===== src/rtl/clk_pkg.sv =====
// Shared definitions for the slow-clock receive path: the period-meter state encoding,
// the system clock rate, and the saturating event-counter helper.
package clk_pkg;

  localparam int unsigned CLK_HZ = 50_000_000;

  typedef enum logic [1:0] {
    IDLE    = 2'd0,
    MEASURE = 2'd1,
    STALE   = 2'd2
  } state_t;

  localparam logic [7:0] OVF_MAX = 8'hFF;

  // Event counters stick at full scale instead of wrapping back to zero.
  function automatic logic [7:0] sat_inc8(input logic [7:0] v);
    return (v == OVF_MAX) ? v : v + 8'd1;
  endfunction

endpackage


===== src/rtl/sync_edge.sv =====
// Multi-flop synchronizer for an asynchronous level, with rising-edge detection.
// rise is combinational from the flops; pulse is the same event registered one cycle later.
module sync_edge #(
  parameter int SYNC_STAGES = 2
) (
  input  logic clk,
  input  logic clr,
  input  logic din,
  output logic rise,
  output logic pulse
);

  logic [SYNC_STAGES-1:0] s;
  logic                   h;

  // NOTE: sequential state uses non-blocking assignments so every flop samples pre-edge values.
  always_ff @(posedge clk or posedge clr) begin
    if (clr) begin
      s     <= '0;
      h     <= 1'b0;
      pulse <= 1'b0;
    end else begin
      s     <= {s[SYNC_STAGES-2:0], din};
      h     <= s[SYNC_STAGES-1];
      pulse <= rise;
    end
  end

  assign rise = s[SYNC_STAGES-1] & ~h;

endmodule


===== src/rtl/clk_period_meter.sv =====
// Measures the period of a slow asynchronous clock in clk cycles, emits one-cycle rising-edge
// ticks, and flags a stalled input once the period counter reaches full scale.
module clk_period_meter
  import clk_pkg::*;
#(
  parameter int CNT_W       = 32,
  parameter int SYNC_STAGES = 2
) (
  input  logic             clk,
  input  logic             clr,
  input  logic             clk_in,
  input  logic             en,
  output logic             tick,
  output logic [CNT_W-1:0] period,
  output logic             period_vld,
  output logic             stale,
  output logic [7:0]       ovf_cnt
);

  localparam logic [CNT_W-1:0] CNT_MAX = '1;
  localparam logic [CNT_W-1:0] CNT_ONE = CNT_W'(1);

  state_t           state, state_nxt;
  logic [CNT_W-1:0] cnt, cnt_nxt;
  logic [CNT_W-1:0] period_nxt;
  logic             vld_nxt;
  logic             stale_nxt;
  logic [7:0]       ovf_nxt;
  logic             rise;

  sync_edge #(.SYNC_STAGES(SYNC_STAGES)) u_sync (
    .clk   (clk),
    .clr   (clr),
    .din   (clk_in),
    .rise  (rise),
    .pulse (tick)
  );

  always_ff @(posedge clk or posedge clr) begin
    if (clr) begin
      state      <= IDLE;
      cnt        <= '0;
      period     <= '0;
      period_vld <= 1'b0;
      stale      <= 1'b0;
      ovf_cnt    <= '0;
    end else begin
      state      <= state_nxt;
      cnt        <= cnt_nxt;
      period     <= period_nxt;
      period_vld <= vld_nxt;
      stale      <= stale_nxt;
      ovf_cnt    <= ovf_nxt;
    end
  end

  // NOTE: every signal driven here gets a default first, so no path can infer a latch.
  always_comb begin
    state_nxt  = state;
    cnt_nxt    = cnt;
    period_nxt = period;
    vld_nxt    = 1'b0;
    stale_nxt  = stale;
    ovf_nxt    = ovf_cnt;

    if (!en) begin
      state_nxt = IDLE;
      cnt_nxt   = '0;
      stale_nxt = 1'b0;
    end else begin
      unique case (state)
        IDLE: begin
          cnt_nxt = '0;
          if (rise) begin
            state_nxt = MEASURE;
            cnt_nxt   = CNT_ONE;
          end
        end
        MEASURE: begin
          // A rise landing exactly on full scale is still a valid period, not a stall.
          if (rise) begin
            period_nxt = cnt;
            vld_nxt    = 1'b1;
            cnt_nxt    = CNT_ONE;
          end else if (cnt == CNT_MAX) begin
            state_nxt = STALE;
            stale_nxt = 1'b1;
            ovf_nxt   = sat_inc8(ovf_cnt);
          end else begin
            cnt_nxt = cnt + CNT_ONE;
          end
        end
        STALE: begin
          if (rise) begin
            state_nxt = MEASURE;
            cnt_nxt   = CNT_ONE;
            stale_nxt = 1'b0;
          end
        end
        default: begin
          state_nxt = IDLE;
          cnt_nxt   = '0;
          stale_nxt = 1'b0;
        end
      endcase
    end
  end

endmodule


===== config.mk =====
export PLATFORM = asap7
export DESIGN_NAME = clk_period_meter
export DESIGN_NICKNAME = d
export VERILOG_FILES = /design/src/rtl/clk_pkg.sv /design/src/rtl/sync_edge.sv /design/src/rtl/clk_period_meter.sv
export SDC_FILE = /design/constraint.sdc
export NUM_CORES = 1
export LEC_CHECK = 0
export BUFFER_PORTS_ARGS = -buffer_cell BUFx3_ASAP7_75t_R
export CAP_MARGIN = 30
export CORE_UTILIZATION = 60
export CORNER = BC
export CTS_CLUSTER_DIAMETER = 15
export DETAILED_ROUTE_END_ITERATION = 7
export HOLD_SLACK_MARGIN = 10.0
export PLACE_DENSITY = 0.84
export SYNTH_ARGS = -nofsm -noshare
export SYNTH_HDL_FRONTEND = slang
export SYNTH_SLANG_ARGS = --single-unit

===== constraint.sdc =====
# times in ps, capacitances in fF
create_clock -name clk -period 560 [get_ports clk]
set_input_delay 84 -clock clk [delete_from_list [all_inputs] [get_ports clk]]
set_output_delay 84 -clock clk [all_outputs]
set_load 0.5 [all_outputs]

===== asap7_excerpts/config.mk =====
# Excerpt of asap7/config.mk
# A value set with ?= is a default, which the design's own settings replace.
export DONT_USE_CELLS          = *x1p*_ASAP7* *xp*_ASAP7*
export DONT_USE_CELLS          += SDF* ICG*
export MIN_ROUTING_LAYER       ?= M2
export MIN_CLK_ROUTING_LAYER   ?= M4
export MAX_ROUTING_LAYER       ?= M7

===== asap7_excerpts/tech.lef =====
# Excerpt of asap7/lef/asap7_tech_1x_201209.lef
LAYER M2
  TYPE ROUTING ;
  DIRECTION HORIZONTAL ;
  WIDTH 0.018 ;
  PITCH 0.045 0.036 ;
END M2
LAYER M3
  TYPE ROUTING ;
  DIRECTION VERTICAL ;
  PITCH 0.036 ;
  WIDTH 0.018 ;
END M3
LAYER M4
  TYPE ROUTING ;
  DIRECTION HORIZONTAL ;
  PITCH 0.048 ;
  WIDTH 0.024 ;
END M4
LAYER M5
  TYPE ROUTING ;
  DIRECTION VERTICAL ;
  PITCH 0.048 ;
  WIDTH 0.024 ;
END M5
LAYER M6
  TYPE ROUTING ;
  DIRECTION HORIZONTAL ;
  PITCH 0.064 ;
  WIDTH 0.032 ;
END M6
LAYER M7
  TYPE ROUTING ;
  DIRECTION VERTICAL ;
  PITCH 0.064 ;
  WIDTH 0.032 ;
  TYPE ROUTING ;
  DIRECTION VERTICAL ;
END M7
# Excerpt of asap7/lef/asap7sc7p5t_28_R_1x_220121a.lef
SITE asap7sc7p5t
  CLASS CORE ;
  SIZE 0.054 BY 0.270 ;
END asap7sc7p5t

===== asap7_excerpts/setRC.tcl =====
# Excerpt of asap7/setRC.tcl
# Resistance in kohm and capacitance in fF, per um of wire. Final timing uses extracted values instead.
set_layer_rc -layer M2 -resistance 4.62311E-02 -capacitance 1.84542E-01
set_layer_rc -layer M3 -resistance 3.63251E-02 -capacitance 1.53955E-01
set_layer_rc -layer M4 -resistance 2.03083E-02 -capacitance 1.89434E-01
set_layer_rc -layer M5 -resistance 1.93005E-02 -capacitance 1.71593E-01
set_layer_rc -layer M6 -resistance 1.18619E-02 -capacitance 1.76146E-01
set_layer_rc -layer M7 -resistance 1.25311E-02 -capacitance 1.47030E-01
set_wire_rc -signal -resistance 3.23151E-02 -capacitance 1.73323E-01
set_wire_rc -clock -resistance 5.13971E-02 -capacitance 1.44549E-01

===== asap7_excerpts/cells.lib =====
/* Parts of the Liberty data used for synthesis and timing (excerpt, values as in the source).
   Cells: for some kinds of gate, the type with the most total area after synthesis of the first
   run. Some cells of the worst setup path after layout of the first run are included. Delay tables
   are given for some arcs of that path, cut to the rows and columns near its slews and loads. Where
   several tables fit an arc's edges, the slowest sets its delay; tables that set no delay on this
   path are left out. The other tables are samples, cut to their first index points. Units and
   nominal conditions, the same in each file, are given once. Everything else is left out. */
/* asap7/lib/NLDM/asap7sc7p5t_AO_RVT_FF_nldm_211120.lib.gz */
library (asap7sc7p5t_AO_RVT_FF_nldm_211120) {
  delay_model : table_lookup;
  capacitive_load_unit (1,ff);
  leakage_power_unit : "1pW";
  time_unit : "1ps";
  voltage_unit : "1V";
  nom_temperature : 0;
  nom_voltage : 0.77;
  operating_conditions (PVT_0P77V_0C) {
    process : 1;
    temperature : 0;
    voltage : 0.77;
  }
  lu_table_template (delay_template_7x7_x1) {
    variable_1 : input_net_transition;
    variable_2 : total_output_net_capacitance;
  }
  cell (AOI21x1_ASAP7_75t_R) {
    area : 0.11664;
    pin (Y) {
      direction : output;
      function : "(!A1 * !B) + (!A2 * !B)";
      timing () {
        related_pin : "B";
        timing_sense : negative_unate;
        timing_type : combinational;
        when : "(A1 * !A2)";
        cell_fall (delay_template_7x7_x1) {
          index_1 ("40, 80, 160");
          index_2 ("1.44, 2.88");
          values ( \
            "13.1575, 17.6704", \
            "16.8531, 22.5878", \
            "21.3972, 29.1406" \
          );
        }
      }
    }
    pin (A1) {
      direction : input;
      capacitance : 1.23979;
    }
    pin (A2) {
      direction : input;
      capacitance : 1.08977;
    }
    pin (B) {
      direction : input;
      capacitance : 1.24162;
    }
  }
}
/* asap7/lib/NLDM/asap7sc7p5t_INVBUF_RVT_FF_nldm_220122.lib.gz */
library (asap7sc7p5t_INVBUF_RVT_FF_nldm_211120) {
  lu_table_template (delay_template_7x7_x1) {
    variable_1 : input_net_transition;
    variable_2 : total_output_net_capacitance;
  }
  cell (INVx1_ASAP7_75t_R) {
    area : 0.04374;
    leakage_power () {
      value : 32.6162;
    }
    pin (Y) {
      direction : output;
      function : "!A";
    }
    pin (A) {
      direction : input;
      capacitance : 0.683716;
    }
  }
  cell (INVx3_ASAP7_75t_R) {
    area : 0.0729;
    pin (Y) {
      direction : output;
      function : "!A";
      timing () {
        related_pin : "A";
        timing_sense : negative_unate;
        timing_type : combinational;
        cell_rise (delay_template_7x7_x1) {
          index_1 ("5, 10, 20");
          index_2 ("5.76, 11.52, 23.04");
          values ( \
            "8.23892, 13.3623, 23.5217", \
            "9.95335, 15.153, 25.1597", \
            "13.0249, 18.538, 28.7518" \
          );
        }
      }
    }
    pin (A) {
      direction : input;
      capacitance : 1.95945;
    }
  }
}
/* asap7/lib/NLDM/asap7sc7p5t_OA_RVT_FF_nldm_211120.lib.gz */
library (asap7sc7p5t_OA_RVT_FF_nldm_211120) {
  power_lut_template (power_template_7x7_x1) {
    variable_1 : input_transition_time;
    variable_2 : total_output_net_capacitance;
  }
  cell (OA21x2_ASAP7_75t_R) {
    area : 0.10206;
    leakage_power () {
      value : 118.393;
    }
    pin (Y) {
      direction : output;
      function : "(A1 * B) + (A2 * B)";
      internal_power () {
        related_pin : "B";
        when : "(!A1 * A2)";
        rise_power (power_template_7x7_x1) {
          index_1 ("5, 10, 20");
          index_2 ("1.44, 2.88, 5.76");
          values ( \
            "0.2211, 0.231332, 0.242734", \
            "0.215092, 0.224645, 0.236653", \
            "0.210249, 0.217085, 0.221296" \
          );
        }
      }
    }
    pin (A1) {
      direction : input;
      capacitance : 0.618357;
    }
    pin (A2) {
      direction : input;
      capacitance : 0.64849;
    }
    pin (B) {
      direction : input;
      capacitance : 0.636321;
    }
  }
}
/* asap7/lib/NLDM/asap7sc7p5t_SIMPLE_RVT_FF_nldm_211120.lib.gz */
library (asap7sc7p5t_SIMPLE_RVT_FF_nldm_250407) {
  lu_table_template (delay_template_7x7) {
    variable_1 : input_net_transition;
    variable_2 : total_output_net_capacitance;
  }
  cell (AND2x4_ASAP7_75t_R) {
    area : 0.1458;
    pin (Y) {
      direction : output;
      function : "(A * B)";
      timing () {
        related_pin : "A";
        timing_sense : positive_unate;
        timing_type : combinational;
        cell_fall (delay_template_7x7) {
          index_1 ("20, 40, 80");
          index_2 ("2.88, 5.76, 11.52");
          values ( \
            "19.2737, 21.5035, 25.3264", \
            "24.3851, 26.717, 30.6194", \
            "31.6507, 34.1595, 38.2088" \
          );
        }
      }
    }
    pin (A) {
      direction : input;
      capacitance : 1.12829;
    }
    pin (B) {
      direction : input;
      capacitance : 1.0873;
    }
  }
  cell (NAND2x2_ASAP7_75t_R) {
    area : 0.1458;
    pin (Y) {
      direction : output;
      function : "(!A) + (!B)";
      timing () {
        related_pin : "A";
        timing_sense : negative_unate;
        timing_type : combinational;
        cell_fall (delay_template_7x7) {
          index_1 ("20, 40");
          index_2 ("11.52, 23.04, 46.08");
          values ( \
            "19.0294, 30.757, 54.0853", \
            "22.4071, 34.7201, 58.1157" \
          );
        }
      }
    }
    pin (A) {
      direction : input;
      capacitance : 2.09909;
    }
    pin (B) {
      direction : input;
      capacitance : 2.22176;
    }
  }
  cell (NOR3x2_ASAP7_75t_R) {
    area : 0.2916;
    pin (Y) {
      direction : output;
      function : "(!A * !B * !C)";
      timing () {
        related_pin : "B";
        timing_sense : negative_unate;
        timing_type : combinational;
        cell_rise (delay_template_7x7) {
          index_1 ("20, 40, 80, 160");
          index_2 ("1.44, 2.88, 5.76");
          values ( \
            "11.2606, 13.6414, 17.8894", \
            "13.3834, 16.3052, 21.3279", \
            "15.7417, 19.6165, 26.0302", \
            "18.1525, 23.316, 31.8746" \
          );
        }
      }
    }
    pin (A) {
      direction : input;
      capacitance : 2.90047;
    }
    pin (B) {
      direction : input;
      capacitance : 2.83544;
    }
    pin (C) {
      direction : input;
      capacitance : 2.63188;
    }
  }
  cell (OR5x2_ASAP7_75t_R) {
    area : 0.13122;
    pin (Y) {
      direction : output;
      function : "(A) + (B) + (C) + (D) + (E)";
      timing () {
        related_pin : "E";
        timing_sense : positive_unate;
        timing_type : combinational;
        cell_fall (delay_template_7x7) {
          index_1 ("20, 40");
          index_2 ("11.52, 23.04");
          values ( \
            "59.6173, 75.1861", \
            "62.0677, 77.6479" \
          );
        }
      }
    }
    pin (A) {
      direction : input;
      capacitance : 0.567263;
    }
    pin (B) {
      direction : input;
      capacitance : 0.522543;
    }
    pin (C) {
      direction : input;
      capacitance : 0.520554;
    }
    pin (D) {
      direction : input;
      capacitance : 0.52043;
    }
    pin (E) {
      direction : input;
      capacitance : 0.562403;
    }
  }
}
/* asap7/lib/NLDM/asap7sc7p5t_SEQ_RVT_FF_nldm_220123.lib */
library (asap7sc7p5t_SEQ_RVT_FF_nldm_220123) {
  lu_table_template (delay_template_7x7) {
    variable_1 : input_net_transition;
    variable_2 : total_output_net_capacitance;
  }
  power_lut_template (passive_power_template_7x1) {
    variable_1 : input_transition_time;
  }
  cell (DFFASRHQNx1_ASAP7_75t_R) {
    area : 0.37908;
    leakage_power () {
      value : 190.671;
    }
    pin (QN) {
      direction : output;
      function : "IQN";
      timing () {
        related_pin : "CLK";
        timing_sense : non_unate;
        timing_type : rising_edge;
        cell_fall (delay_template_7x7) {
          index_1 ("20, 40");
          index_2 ("5.76, 11.52, 23.04");
          values ( \
            "60.73, 76.2625, 103.966", \
            "64.8754, 80.4174, 108.155" \
          );
        }
      }
    }
    pin (CLK) {
      direction : input;
      capacitance : 0.503152;
      internal_power () {
        when : "(!D * !RESETN * !SETN * !QN)";
        rise_power (passive_power_template_7x1) {
          index_1 ("5, 10");
          values ( \
            "0.3345, 0.32966" \
          );
        }
      }
    }
    pin (D) {
      direction : input;
      capacitance : 0.623429;
    }
    pin (RESETN) {
      direction : input;
      capacitance : 0.802909;
    }
    pin (SETN) {
      direction : input;
      capacitance : 1.16446;
    }
    ff (IQN,IQNN) {
      clear : "!SETN";
      clocked_on : "CLK";
      next_state : "!D";
      preset : "!RESETN";
    }
  }
}

### Word level (Yosys, flattened, before mapping)

Index checks and enable logic that the tools add are counted.

| cells by class | value |
|---|---|
| $add $sub $neg | 2 |
| equality and inequality tests | 10 |
| mux-type cells | 19 |
| bitwise logic cells | 4 |
| reductions and logical operators | 7 |

Operator list:

| kind | count |
|---|---|
| 32-bit 2-to-1 mux | 4 |
| 32-bit one-hot mux with 3 select lines | 1 |
| 32-bit by 1-bit adder with 32-bit output, second input constant | 1 |
| 32-bit equality test, second input constant | 1 |
| 8-bit by 1-bit adder with 8-bit output, second input constant | 1 |
| 8-bit equality test, second input constant | 1 |
| 1-bit 2-to-1 mux | 8 |
| 2-bit 2-to-1 mux | 4 |
| 3-bit by 2-bit inequality test with 1-bit output, second input constant | 2 |
| 3-bit inequality test, second input constant | 2 |
| 3-bit AND reduction | 2 |
| 5-bit AND reduction | 1 |
| 4-bit by 3-bit inequality test with 1-bit output, second input constant | 1 |
| 2-bit one-hot mux with 2 select lines | 1 |
| 4-bit AND reduction | 1 |
| 1-bit NOT | 3 |
| 1-bit one-hot mux with 3 select lines | 1 |
| 2-bit by 1-bit equality test with 1-bit output, second input constant | 1 |
| 2-bit equality test, second input constant | 1 |
| 2-bit zero test | 1 |
| 2-bit inequality test, second input constant | 1 |
| 2-bit AND reduction | 1 |
| 2-bit OR reduction | 1 |
| 1-bit AND | 1 |

| word-level totals | value |
|---|---|
| register bits after elaboration | 80 |
| bits of input ports | 4 |
| output and inout port bits | 43 |
| logic and storage cells | 51 |

### Longest topological paths before layout

Gate-level depths: netlist of the first run.

| depth | value |
|---|---|
| word-level depth | 5 |
| depth in mapped cells | 10 |
| gate-level depth less buffers | 8 |

### Cells and area by module

A second synthesis of the first run with hierarchy kept.

| unflattened totals | value |
|---|---|
| cells, all modules | 427 |
| area, all modules | 60.901 sq um |

By module, submodules not included:

| module | instances | cells an instance | area an instance (sq um) | seq. area each (sq um) |
|---|---|---|---|---|
| clk_period_meter | 1 | 417 | 58.976 | 28.810 |
| sync_edge | 1 | 10 | 1.925 | 1.516 |

### Worst setup path before layout of the first run

OpenSTA, ideal clock, no wires.

| timing path | value |
|---|---|
| path kind | reg2reg |
| from | reg cnt[2] |
| to | reg cnt[5] |
| setup time | 14.7 ps |
| arrival time | 242.1 ps |
| data required time | 545.3 ps |
| slack | 303.2 ps |
| stages on the path, launching flop included | 8 |
| path buffers | 1 |
| clock period less this slack | 256.8 ps |
| cell sequence | DFFASRHQNx1 > OR4x2 > OR5x2 > BUFx6f > OR4x1 > NAND2x1 > AO21x1 > OA21x2 |

| between the ends | value |
|---|---|
| cells in the longest elaborated chain, start to end | 5 |
| elaborated cells on any way between the ends | 8 |
| those cells by class | add/sub (1); eq/ne (2); mux (4); reduce/logical (1) |

RTL lines:

| item | RTL line | text |
|---|---|---|
| from (decl) | clk_period_meter.sv:24 | `logic [CNT_W-1:0] cnt, cnt_nxt;` |
| from (signal assigned) | clk_period_meter.sv:49 | `cnt <= cnt_nxt;` |
| 32-bit by 1-bit adder with 32-bit output | clk_period_meter.sv:90 | `cnt_nxt = cnt + CNT_ONE;` |
| 32-bit 2-to-1 mux | clk_period_meter.sv:85 | `end else if (cnt == CNT_MAX) begin` |
| 32-bit 2-to-1 mux | clk_period_meter.sv:81 | `if (rise) begin` |
| 32-bit one-hot mux with 3 select lines | clk_period_meter.sv:71 | `unique case (state)` |
| 32-bit 2-to-1 mux | clk_period_meter.sv:66 | `if (!en) begin` |

Several ways; a longest one is shown, not always the timed one. The select of a mux whose other input is x is not followed.
A chain may end at the register's enable or synchronous reset.

### Worst setup path after layout of the first run

| timing path | value |
|---|---|
| from | reg cnt[0] |
| to | reg cnt[24] |

The elaborated chain is that of the path after synthesis.

### Cells and area after synthesis of the first run, for the excerpt's cell types

Instances and area:

| cell | count | total area (sq um) |
|---|---|---|
| DFFASRHQNx1 | 80 | 30.326 |
| OA21x2 | 48 | 4.899 |
| INVx1 | 70 | 3.062 |
| AOI21x1 | 12 | 1.400 |
| NOR3x2 | 1 | 0.292 |
| AND2x4 | 1 | 0.146 |
| NAND2x2 | 1 | 0.146 |
| OR5x2 | 1 | 0.131 |
| INVx3 | 1 | 0.073 |
| types not in the excerpt (27) | 186 | 18.269 |
| all cells | 401 | 58.743 |

### Slew, load and delay along the final worst setup path of the first run

Loads are pin plus wire capacitance. Wire resistance can move a delay away from a plain table lookup.

| launch | value |
|---|---|
| path kind | reg2reg |
| clock arrival at the launching flip-flop | 47.3 ps |

Arc by arc:

| cell | arc | transitions | wire delay to the input (ps) | input slew (ps) | load capacitance (fF) | cell delay (ps) |
|---|---|---|---|---|---|---|
| DFFASRHQNx1 | CLK -> QN | rise -> fall | 0.0 | 26.2 | 7.07 | 65.2 |
| OR4x2 | A -> Y | fall -> fall | 0.5 | 48.5 | 4.78 | 45.5 |
| OR5x2 | E -> Y | fall -> fall | 0.6 | 22.5 | 15.13 | 64.0 |
| NOR3x2 | B -> Y | fall -> rise | 1.3 | 51.8 | 4.56 | 20.2 |
| NAND2x2 | A -> Y | rise -> fall | 0.8 | 26.8 | 11.53 | 19.5 |
| AND2x4 | A -> Y | fall -> fall | 1.3 | 33.8 | 3.42 | 23.1 |
| INVx3 | A -> Y | fall -> rise | 0.4 | 8.9 | 22.70 | 21.2 |
| AOI21x1 | B -> Y | rise -> fall | 8.3 | 56.7 | 2.70 | 19.0 |
| OAI21x1 | A2 -> Y | fall -> rise | 0.1 | 26.6 | 0.89 | 12.0 |

| at the end point | value |
|---|---|
| arrival time | 350.3 ps |
| data required time | 592.8 ps |
| slack | 242.5 ps |

==> metrics.log, run 1 <==
INFO  metric ctsRootBufferMaster = BUFx2_ASAP7_75t_R
INFO  metric worstPathRequired = between 500 and 600 ps
INFO  metric number_of_clock_buffers_inserted_by_tritoncts = 9
INFO  metric cts_hold_repair.buffers = 0
INFO  metric hold_violation_count_in_the_final_report = 0
INFO  metric clock_sink_count = 80
INFO  metric timing.setup.tns = 0 ps
INFO  metric area_delta_synth_final = 16.6%
INFO  metric seqPwrFrac = around 47%
INFO  metric critical_path.endpoint_type = register
INFO  metric dr_total_vias = 4021
INFO  metric max_slew_margin = 68.0%
INFO  metric post_route_standard_cell_area_excluding_fillers = 68.5 µm²
INFO  metric drt_wl_total = 1050 µm
INFO  metric drcViolationCount = 0
INFO  metric mappedNetlistArea = 58.7 µm²
INFO  metric dieWidth = 11.9 µm
INFO  metric clock.fmax = 3.15 GHz
INFO  metric synth.distinct_cells = 36
INFO  metric maxSlewViolCount = 0
INFO  metric crit-reg2reg-capture = cnt[24]
INFO  metric place_congestion = around 0.53
INFO  metric critical_path.startpoint = cnt[0]
INFO  metric regArea = just over 30 µm²
INFO  metric clk_pin_slew_worst_paths = around 29 ps
INFO  metric die-area = 141 µm²
INFO  metric drt_iter0_drc = 153
INFO  metric reg2reg_from = cnt[0]
INFO  metric setup_violations = 0
INFO  metric count_of_maximum_capacitance_violations = 0
INFO  metric post_route_cells_drive_above_1_share = 26.7%
INFO  metric ir_drop = 0.00201 V
INFO  metric htreeDepth = 3
INFO  metric first_global_vias = 3722
INFO  metric grt_first_pass_wirelength = 1730 µm
INFO  metric post-cts-setup-buffer-count = 0
INFO  metric synth_sequential_area_ratio = 51.6%
INFO  metric power.clock.fraction = approximately a quarter
INFO  metric cts_tree = done
INFO  metric synth.avg_cell_area = 0.146 µm²
INFO  metric num_io_pins = 47
INFO  metric clock_tree.buffer_depth = 2
INFO  metric firstDrtPassIters = 4
INFO  metric worst_tran_pin_value = 102 ps
INFO  metric dp_hpwl = 777 µm
INFO  metric share_comb_of_total_power = between 20% and 30%
INFO  metric skew = 4.91 ps
INFO  metric grt_max_degree = 37
INFO  metric start_util = 61.5%
INFO  metric worstSetupEndpoint = cnt[24]
INFO  metric synthesis.instances = 401
INFO  metric fillCellCount = 492
INFO  metric antennaDiodeCount = 0
INFO  metric power.net_switching = 0.131 mW
INFO  metric swShare = 30.8%
INFO  metric stdcell_count = about 600
INFO  metric multi_input_logic_area = 23.4 µm²
INFO  metric dpl_cell_area = 67.3 µm²
INFO  metric cts_resized = 0
INFO  metric period_minus_slack = between 300 and 400 ps
INFO  metric die-height = 11.9 µm
INFO  metric cp-start-kind = register
INFO  metric synth-warning-count = 1
INFO  metric layout_common_cells = 80 x DFFASRHQNx1_ASAP7_75t_R, 80 x TIEHIx1_ASAP7_75t_R, 69 x INVx1_ASAP7_75t_R
INFO  metric rows = 36
INFO  metric routedWlPerCell = 1.76 µm
INFO  metric grt_usage = 9.64%
INFO  metric ys_seq_elements = 80
INFO  metric design.core.area = 95.5 µm²
INFO  metric globalRoute.totalOverflow = 0
INFO  metric power.leakage = 32.0 nW
INFO  metric rsz0062_at_grt = false
INFO  metric r2r_cells = 8
INFO  metric drt.antenna.violating_nets = 0
INFO  metric path_max_fanout = 23
INFO  metric tightest_hold_check_type = reg -> reg
INFO  metric place_inst = 583
INFO  metric port_buffers = 46
INFO  metric run_status = completed
INFO  metric cellInternalPower = 0.294 mW
INFO  metric power.total = 0.425 mW
INFO  metric vias_per_cell = roughly 6.7
INFO  metric setup_crit_path_kind = reg -> reg
INFO  metric nets = around 530
INFO  metric worst-r2r-setup-slack = around 240 ps
INFO  metric clk_latency_worst_skew_pair = 48 ps
INFO  metric critPathArrivalTime = between 300 and 400 ps
INFO  metric period_share = 56.7%
INFO  metric power_density = 6210 nW/µm²
## synth_stat cells, drive strengths merged
library cell / instances / area, µm²
OR4: 22 / 2.27
OA21: 48 / 4.90
AOI22: 3 / 0.437
DFFASRHQN: 80 / 30.3
NOR2: 7 / 0.612
OR2: 9 / 0.787
AND4: 2 / 0.204
AO22: 1 / 0.131
XNOR2: 5 / 0.831
OA211: 3 / 0.350
AO32: 1 / 0.117
OR5: 2 / 0.248
BUF: 18 / 1.75
NOR3: 2 / 0.452
OAI21: 20 / 2.33
AOI211: 1 / 0.175
AND3: 8 / 0.700
OR3: 22 / 1.94
INV: 72 / 3.19
AOI21: 12 / 1.40
AO21: 33 / 2.89
AND2: 5 / 0.496
NAND2: 24 / 2.16
TIEHI: 1 / 0.0437
## worst min-delay path by stage
stage	startpoint	to	slack [ps]	depth (start not counted)
floorplan	u_sync.s[0]	u_sync.s[1]	31	1
global placement	u_sync.s[0]	u_sync.s[1]	32	1
detailed placement	u_sync.s[0]	u_sync.s[1]	32	1
CTS	u_sync.s[0]	u_sync.s[1]	29	1
global route	clk_in	u_sync.s[0]	28	1
finish	u_sync.s[0]	u_sync.s[1]	28	1
## state kept, by name, indices dropped and copies added (netlist names)
name,flops
period,32
state,2
ovf_cnt,8
u_sync.s,2
u_sync.pulse,1
u_sync.h,1
stale,1
period_vld,1
cnt,32
## cell type report
| class | instances | share of cell area (%) |
|---|---|---|
| timing repair buffer | 49 | 6.94 |
| multi-input combinational | 230 | 34.2 |
| tie | 80 | 5.11 |
| clock buffer | 11 | 1.40 |
| sequential | 80 | 44.3 |
| inverter | 72 | 4.68 |
| clock inverter | 3 | 0.319 |
| tap | 72 | 3.07 |
## worst max-delay path, stage by stage, from the launching register on
cell,delay (ps)
DFFASRHQNx1_ASAP7_75t_R,65
OR4x2_ASAP7_75t_R,46
OR5x2_ASAP7_75t_R,64
NOR3x2_ASAP7_75t_R,20
NAND2x2_ASAP7_75t_R,19
AND2x4_ASAP7_75t_R,23
INVx3_ASAP7_75t_R,21
AOI21x1_ASAP7_75t_R,19
OAI21x1_ASAP7_75t_R,12
## logic make-up (layout without fill, tap and decap cells)
family                 after synthesis  after routing  synth area share, %
AND/OR/NAND/NOR                    103            103                 16.8
XOR/XNOR                             5              5                 1.41
other                                1             80               0.0745
AO/OA/AOI/OAI                      122            122                 21.7
buffers and inverters               90            135                 8.41
flip-flops                          80             80                 51.6
## power groups by stage
| stage | Clock (mW) | Combinational (mW) | Sequential, mW |
|---|---|---|---|
| 6_report | 0.111 | 0.117 | 0.198 |
| 5_1_grt | 0.117 | 0.124 | 0.199 |
| 3_3_place_gp | 0 | 0.114 | 0.203 |
| 2_1_floorplan | 0 | 0.0734 | 0.202 |
| 4_1_cts | 0.111 | 0.118 | 0.198 |
| 3_5_place_dp | 0 | 0.118 | 0.203 |
## metal layers
layer | share of wire [%] | wire [µm] | vias to the layer above | track usage (%)
M1 | - | - | 1488 | -
M2 | 32 | 335 | 2192 | 21.1
M3 | 53 | 560 | 292 | 20.2
M4 | 11 | 119 | 47 | 2.92
M5 | 3.4 | 36 | 2 | 3.20
M6 | 0 | 0 | 0 | 0
M7 | 0 | 0 | - | 0
## metrics by stage
step / util (%) / worst slack, ps / hold slack (ps)
2_1_floorplan: - / 303 / 30.8
3_3_place_gp: 69.8 / 245 / 32.1
3_5_place_dp: 70.5 / 242 / 32.4
4_1_cts: 71.7 / 247 / 29.1
5_1_grt: 71.7 / 232 / 28.4
6_report: 71.7 / 242 / 28.2
Power figures use the tool's default switching activity.
==> run 2, diff against run 1 <==
ABC_AREA = 1   (was not set)
CORE_UTILIZATION = 54   (was 60)
PLACE_DENSITY = 0.79   (was 0.84)
clock period = 270 ps   (was 560 ps; I/O delays follow)
==> run 2 against run 1 <==
Net effect:
- core utilization decreased by 6.5 points
- synthesized cell count increased by 25%
- routed wire length increased by 10%
- non-clock buffer count increased by 13
- sequential share of layout area decreased by 5.2 points
- clock skew decreased by 1.7 ps
- first-iteration DRC count decreased by 32%
- sequential cell count unchanged
- critical path type unchanged
==> metrics.log, run 2 <==
INFO  metric cp-start-kind = register
INFO  metric setup_violations = 0
INFO  metric rows = 40
INFO  metric dp_hpwl = 857 µm
INFO  metric power_density = 8870 nW/µm²
INFO  metric critPathArrivalTime = slightly below 300 ps
INFO  metric run_status = completed
INFO  metric tightest_hold_check_type = in -> reg
INFO  metric maxSlewViolCount = 0
INFO  metric first_global_vias = 4252
INFO  metric max_slew_margin = 59.3%
INFO  metric post-cts-setup-buffer-count = 0
INFO  metric routedWlPerCell = 1.61 µm
INFO  metric dpl_cell_area = between 70 and 80 µm²
INFO  metric critical_path.startpoint = cnt[0]
INFO  metric layout_common_cells = 95 x NAND2x1_ASAP7_75t_R, 93 x INVx1_ASAP7_75t_R, 80 x DFFASRHQNx1_ASAP7_75t_R, 80 x TIEHIx1_ASAP7_75t_R, 58 x BUFx3_ASAP7_75t_R
INFO  metric synthesis.instances = 503
INFO  metric grt_usage = between 8 and 9%
INFO  metric most_frequent_cell_on_the_critical_path = NOR2x2_ASAP7_75t_R
INFO  metric dominantRegCellSynth = DFFASRHQNx1_ASAP7_75t_R
INFO  metric reg_top3 = cnt x32, period x32, ovf_cnt x8
INFO  metric num_io_pins = 47
INFO  metric synth.avg_cell_area = 0.132 µm²
INFO  metric stdcell_count = 722
INFO  metric post_route_standard_cell_area_excluding_fillers = 77.6 µm²
INFO  metric critical_path.endpoint_type = register
INFO  metric drcViolationCount = 0
INFO  metric dieWidth = 13.1 µm
INFO  metric synth_common_cells = 95 x NAND2x1_ASAP7_75t_R, 94 x INVx1_ASAP7_75t_R, 80 x DFFASRHQNx1_ASAP7_75t_R, 51 x AO21x1_ASAP7_75t_R, 48 x AND3x1_ASAP7_75t_R
INFO  metric ys_seq_elements = 80
INFO  metric antennaDiodeCount = 0
INFO  metric placement.setup.worst_slack = 19.3 ps
INFO  metric start_util = 55.7%
INFO  metric drt_iter0_drc = 104
INFO  metric clock.fmax = roughly 3.9 GHz
INFO  metric area_delta_synth_final = 17.2%
INFO  metric port_buffers = 46
INFO  metric place_congestion = between 0.5 and 0.6
INFO  metric yosys.cell_count.top_type = NAND2x1_ASAP7_75t_R
INFO  metric synth_sequential_area_ratio = between 40% and 50%
INFO  metric clk_pin_slew_worst_paths = 17 ps
INFO  metric drt.antenna.violating_nets = 0
INFO  metric die-height = 13.1 µm
INFO  metric synth.distinct_cells = 24
INFO  metric power.net_switching = ~0.24 mW
INFO  metric ir_drop = between 0.006 and 0.007 V
INFO  metric htreeDepth = 3
INFO  metric share_comb_of_total_power = 19.8%
INFO  metric power.clock.fraction = 40.2%
INFO  metric post_route_cells_drive_above_1_share = roughly 17%
INFO  metric firstDrtPassIters = 3
INFO  metric path_max_fanout = 23
INFO  metric synth-warning-count = 1
INFO  metric power.leakage = 38.0 nW
INFO  metric timing.critical_path.slowest_cell_delay = 56 ps
INFO  metric seqPwrFrac = between 40% and 50%
INFO  metric fin_worst_hold_slack = between 10 and 15 ps
INFO  metric count_of_maximum_capacitance_violations = 0
INFO  metric synthArstFlopShare = 100%
INFO  metric globalRoute.totalOverflow = 0
INFO  metric cellInternalPower = 0.445 mW
INFO  metric setup_crit_path_kind = reg -> reg
INFO  metric design.core.area = 119 µm²
INFO  metric nets = 643
INFO  metric post-synth-top-area-fraction = between 40% and 50%
INFO  metric ctsRootBufferMaster = BUFx4_ASAP7_75t_R
INFO  metric mappedNetlistArea = approximately 66 µm²
INFO  metric worstPathRequired = 312 ps
INFO  metric dr_total_vias = 4444
INFO  metric timing.setup.tns = 0 ps
INFO  metric period_minus_slack = about 260 ps
INFO  metric swShare = 35.3%
INFO  metric hold_violation_count_in_the_final_report = 0
INFO  metric drt_wl_total = 1160 µm
INFO  metric grt_first_pass_wirelength = 1960 µm
INFO  metric synth.largest_area_cell = DFFASRHQNx1_ASAP7_75t_R
INFO  metric rsz0062_at_grt = false
INFO  metric timing.hold.worst.start = clk_in
INFO  metric final_common_cell = NAND2x1_ASAP7_75t_R
INFO  metric crit_slowest_cell = DFFASRHQNx1_ASAP7_75t_R
INFO  metric vias_per_cell = 6.16
INFO  metric skew = 3.23 ps
INFO  metric clock_sink_count = 80
INFO  metric crit_path_cell_trace = NOR2x2 > NAND2x2 > NOR2x2 > NAND3x2 > NOR2x2 > NAND3x2 > OAI21x1 > BUFx3 > NAND2x1 > NAND2x1
INFO  metric clk_latency_worst_skew_pair = between 40 and 50 ps
INFO  metric die-area = 171 µm²
INFO  metric grt_max_degree = 38
INFO  metric worst_tran_pin_value = 130 ps
INFO  metric yosys-top-cells-area = DFFASRHQNx1_ASAP7_75t_R 46%, NAND2x1_ASAP7_75t_R 13%, AO21x1_ASAP7_75t_R 6.7%
INFO  metric worst_path_setup_slack_after_routing = 14.4 ps
INFO  metric number_of_clock_buffers_inserted_by_tritoncts = 9
INFO  metric period_share = 94.7%
INFO  metric cts_tree = done
INFO  metric reg2reg_from = cnt[0]
INFO  metric place_inst = slightly above 700
INFO  metric clock_tree.buffer_depth = 2
-- run 2: logic make-up (layout without fill, tap and decap cells) --
| group | Yosys count | in the layout | synth area share [%] |
|---|---|---|---|
| xor+xnor | 5 | 5 | 1.21 |
| simple gates | 218 | 218 | 31.4 |
| buf+inv | 111 | 171 | 8.41 |
| flops | 80 | 80 | 45.8 |
| compound gates | 88 | 88 | 13.1 |
| other cells | 1 | 80 | 0.0660 |
-- run 2: power groups by stage --
stage	Combinational [mW]	Clock [mW]	Sequential, mW
3_5_place_dp	0.135	0	0.283
2_1_floorplan	0.112	0	0.282
6_report	0.136	0.277	0.275
3_3_place_gp	0.134	0	0.282
5_1_grt	0.145	0.292	0.276
4_1_cts	0.137	0.280	0.275
-- run 2: area by class of cell --
type | count | area, µm²
clock buffers | 14 | 1.55
fillers | 653 | 41.3
inverters | 95 | 4.18
multi-input cells | 311 | 30.3
flip-flops and latches | 80 | 30.3
well taps | 80 | 2.33
tie cells | 80 | 3.50
repair buffers | 62 | 5.44
-- run 2: final timing paths --
path / depth (start not counted) / end / slack [ps]
min in group asynchronous: 2 / period[13] / 16
worst max-delay path: 10 / cnt[21] / 14
worst max register to register: 10 / cnt[21] / 14
worst min register to register: 1 / u_sync.s[1] / 32
max in group asynchronous: 3 / cnt[5] / 180
worst min-delay path: 3 / u_sync.s[0] / 14
-- run 2: stage by stage --
stage               total power [mW]  utilization [%]
global placement               0.417             63.8
floorplan                      0.394                -
global route                   0.712             65.2
detailed placement             0.418             63.8
CTS                            0.692             65.2
finish                         0.689             65.2
-- run 2: routing by layer --
| metal | part of all wire (%) | up-vias | wire, µm | global-route usage, % |
|---|---|---|---|---|
| M7 | 0 | - | 0 | 0 |
| M6 | 0 | 0 | 0 | 0 |
| M5 | 2.8 | 0 | 32 | 2.95 |
| M4 | 8.5 | 35 | 99 | 2.48 |
| M3 | 50 | 210 | 579 | 17.9 |
| M2 | 39 | 2455 | 450 | 20.6 |
| M1 | - | 1744 | - | - |
-- run 2: critical path: cells and delay by family, from the launching register on --
family	cells	cell delay [ps]
buffers and inverters	1	35
flip-flops	1	56
AO/OA/AOI/OAI	1	12
AND/OR/NAND/NOR	8	140
-- run 2: repair_timing --
item / in CTS / in global routing
hold endpoints to repair: 2 / 0
resized for setup: 0 / 0
hold buffers: 3 / 0
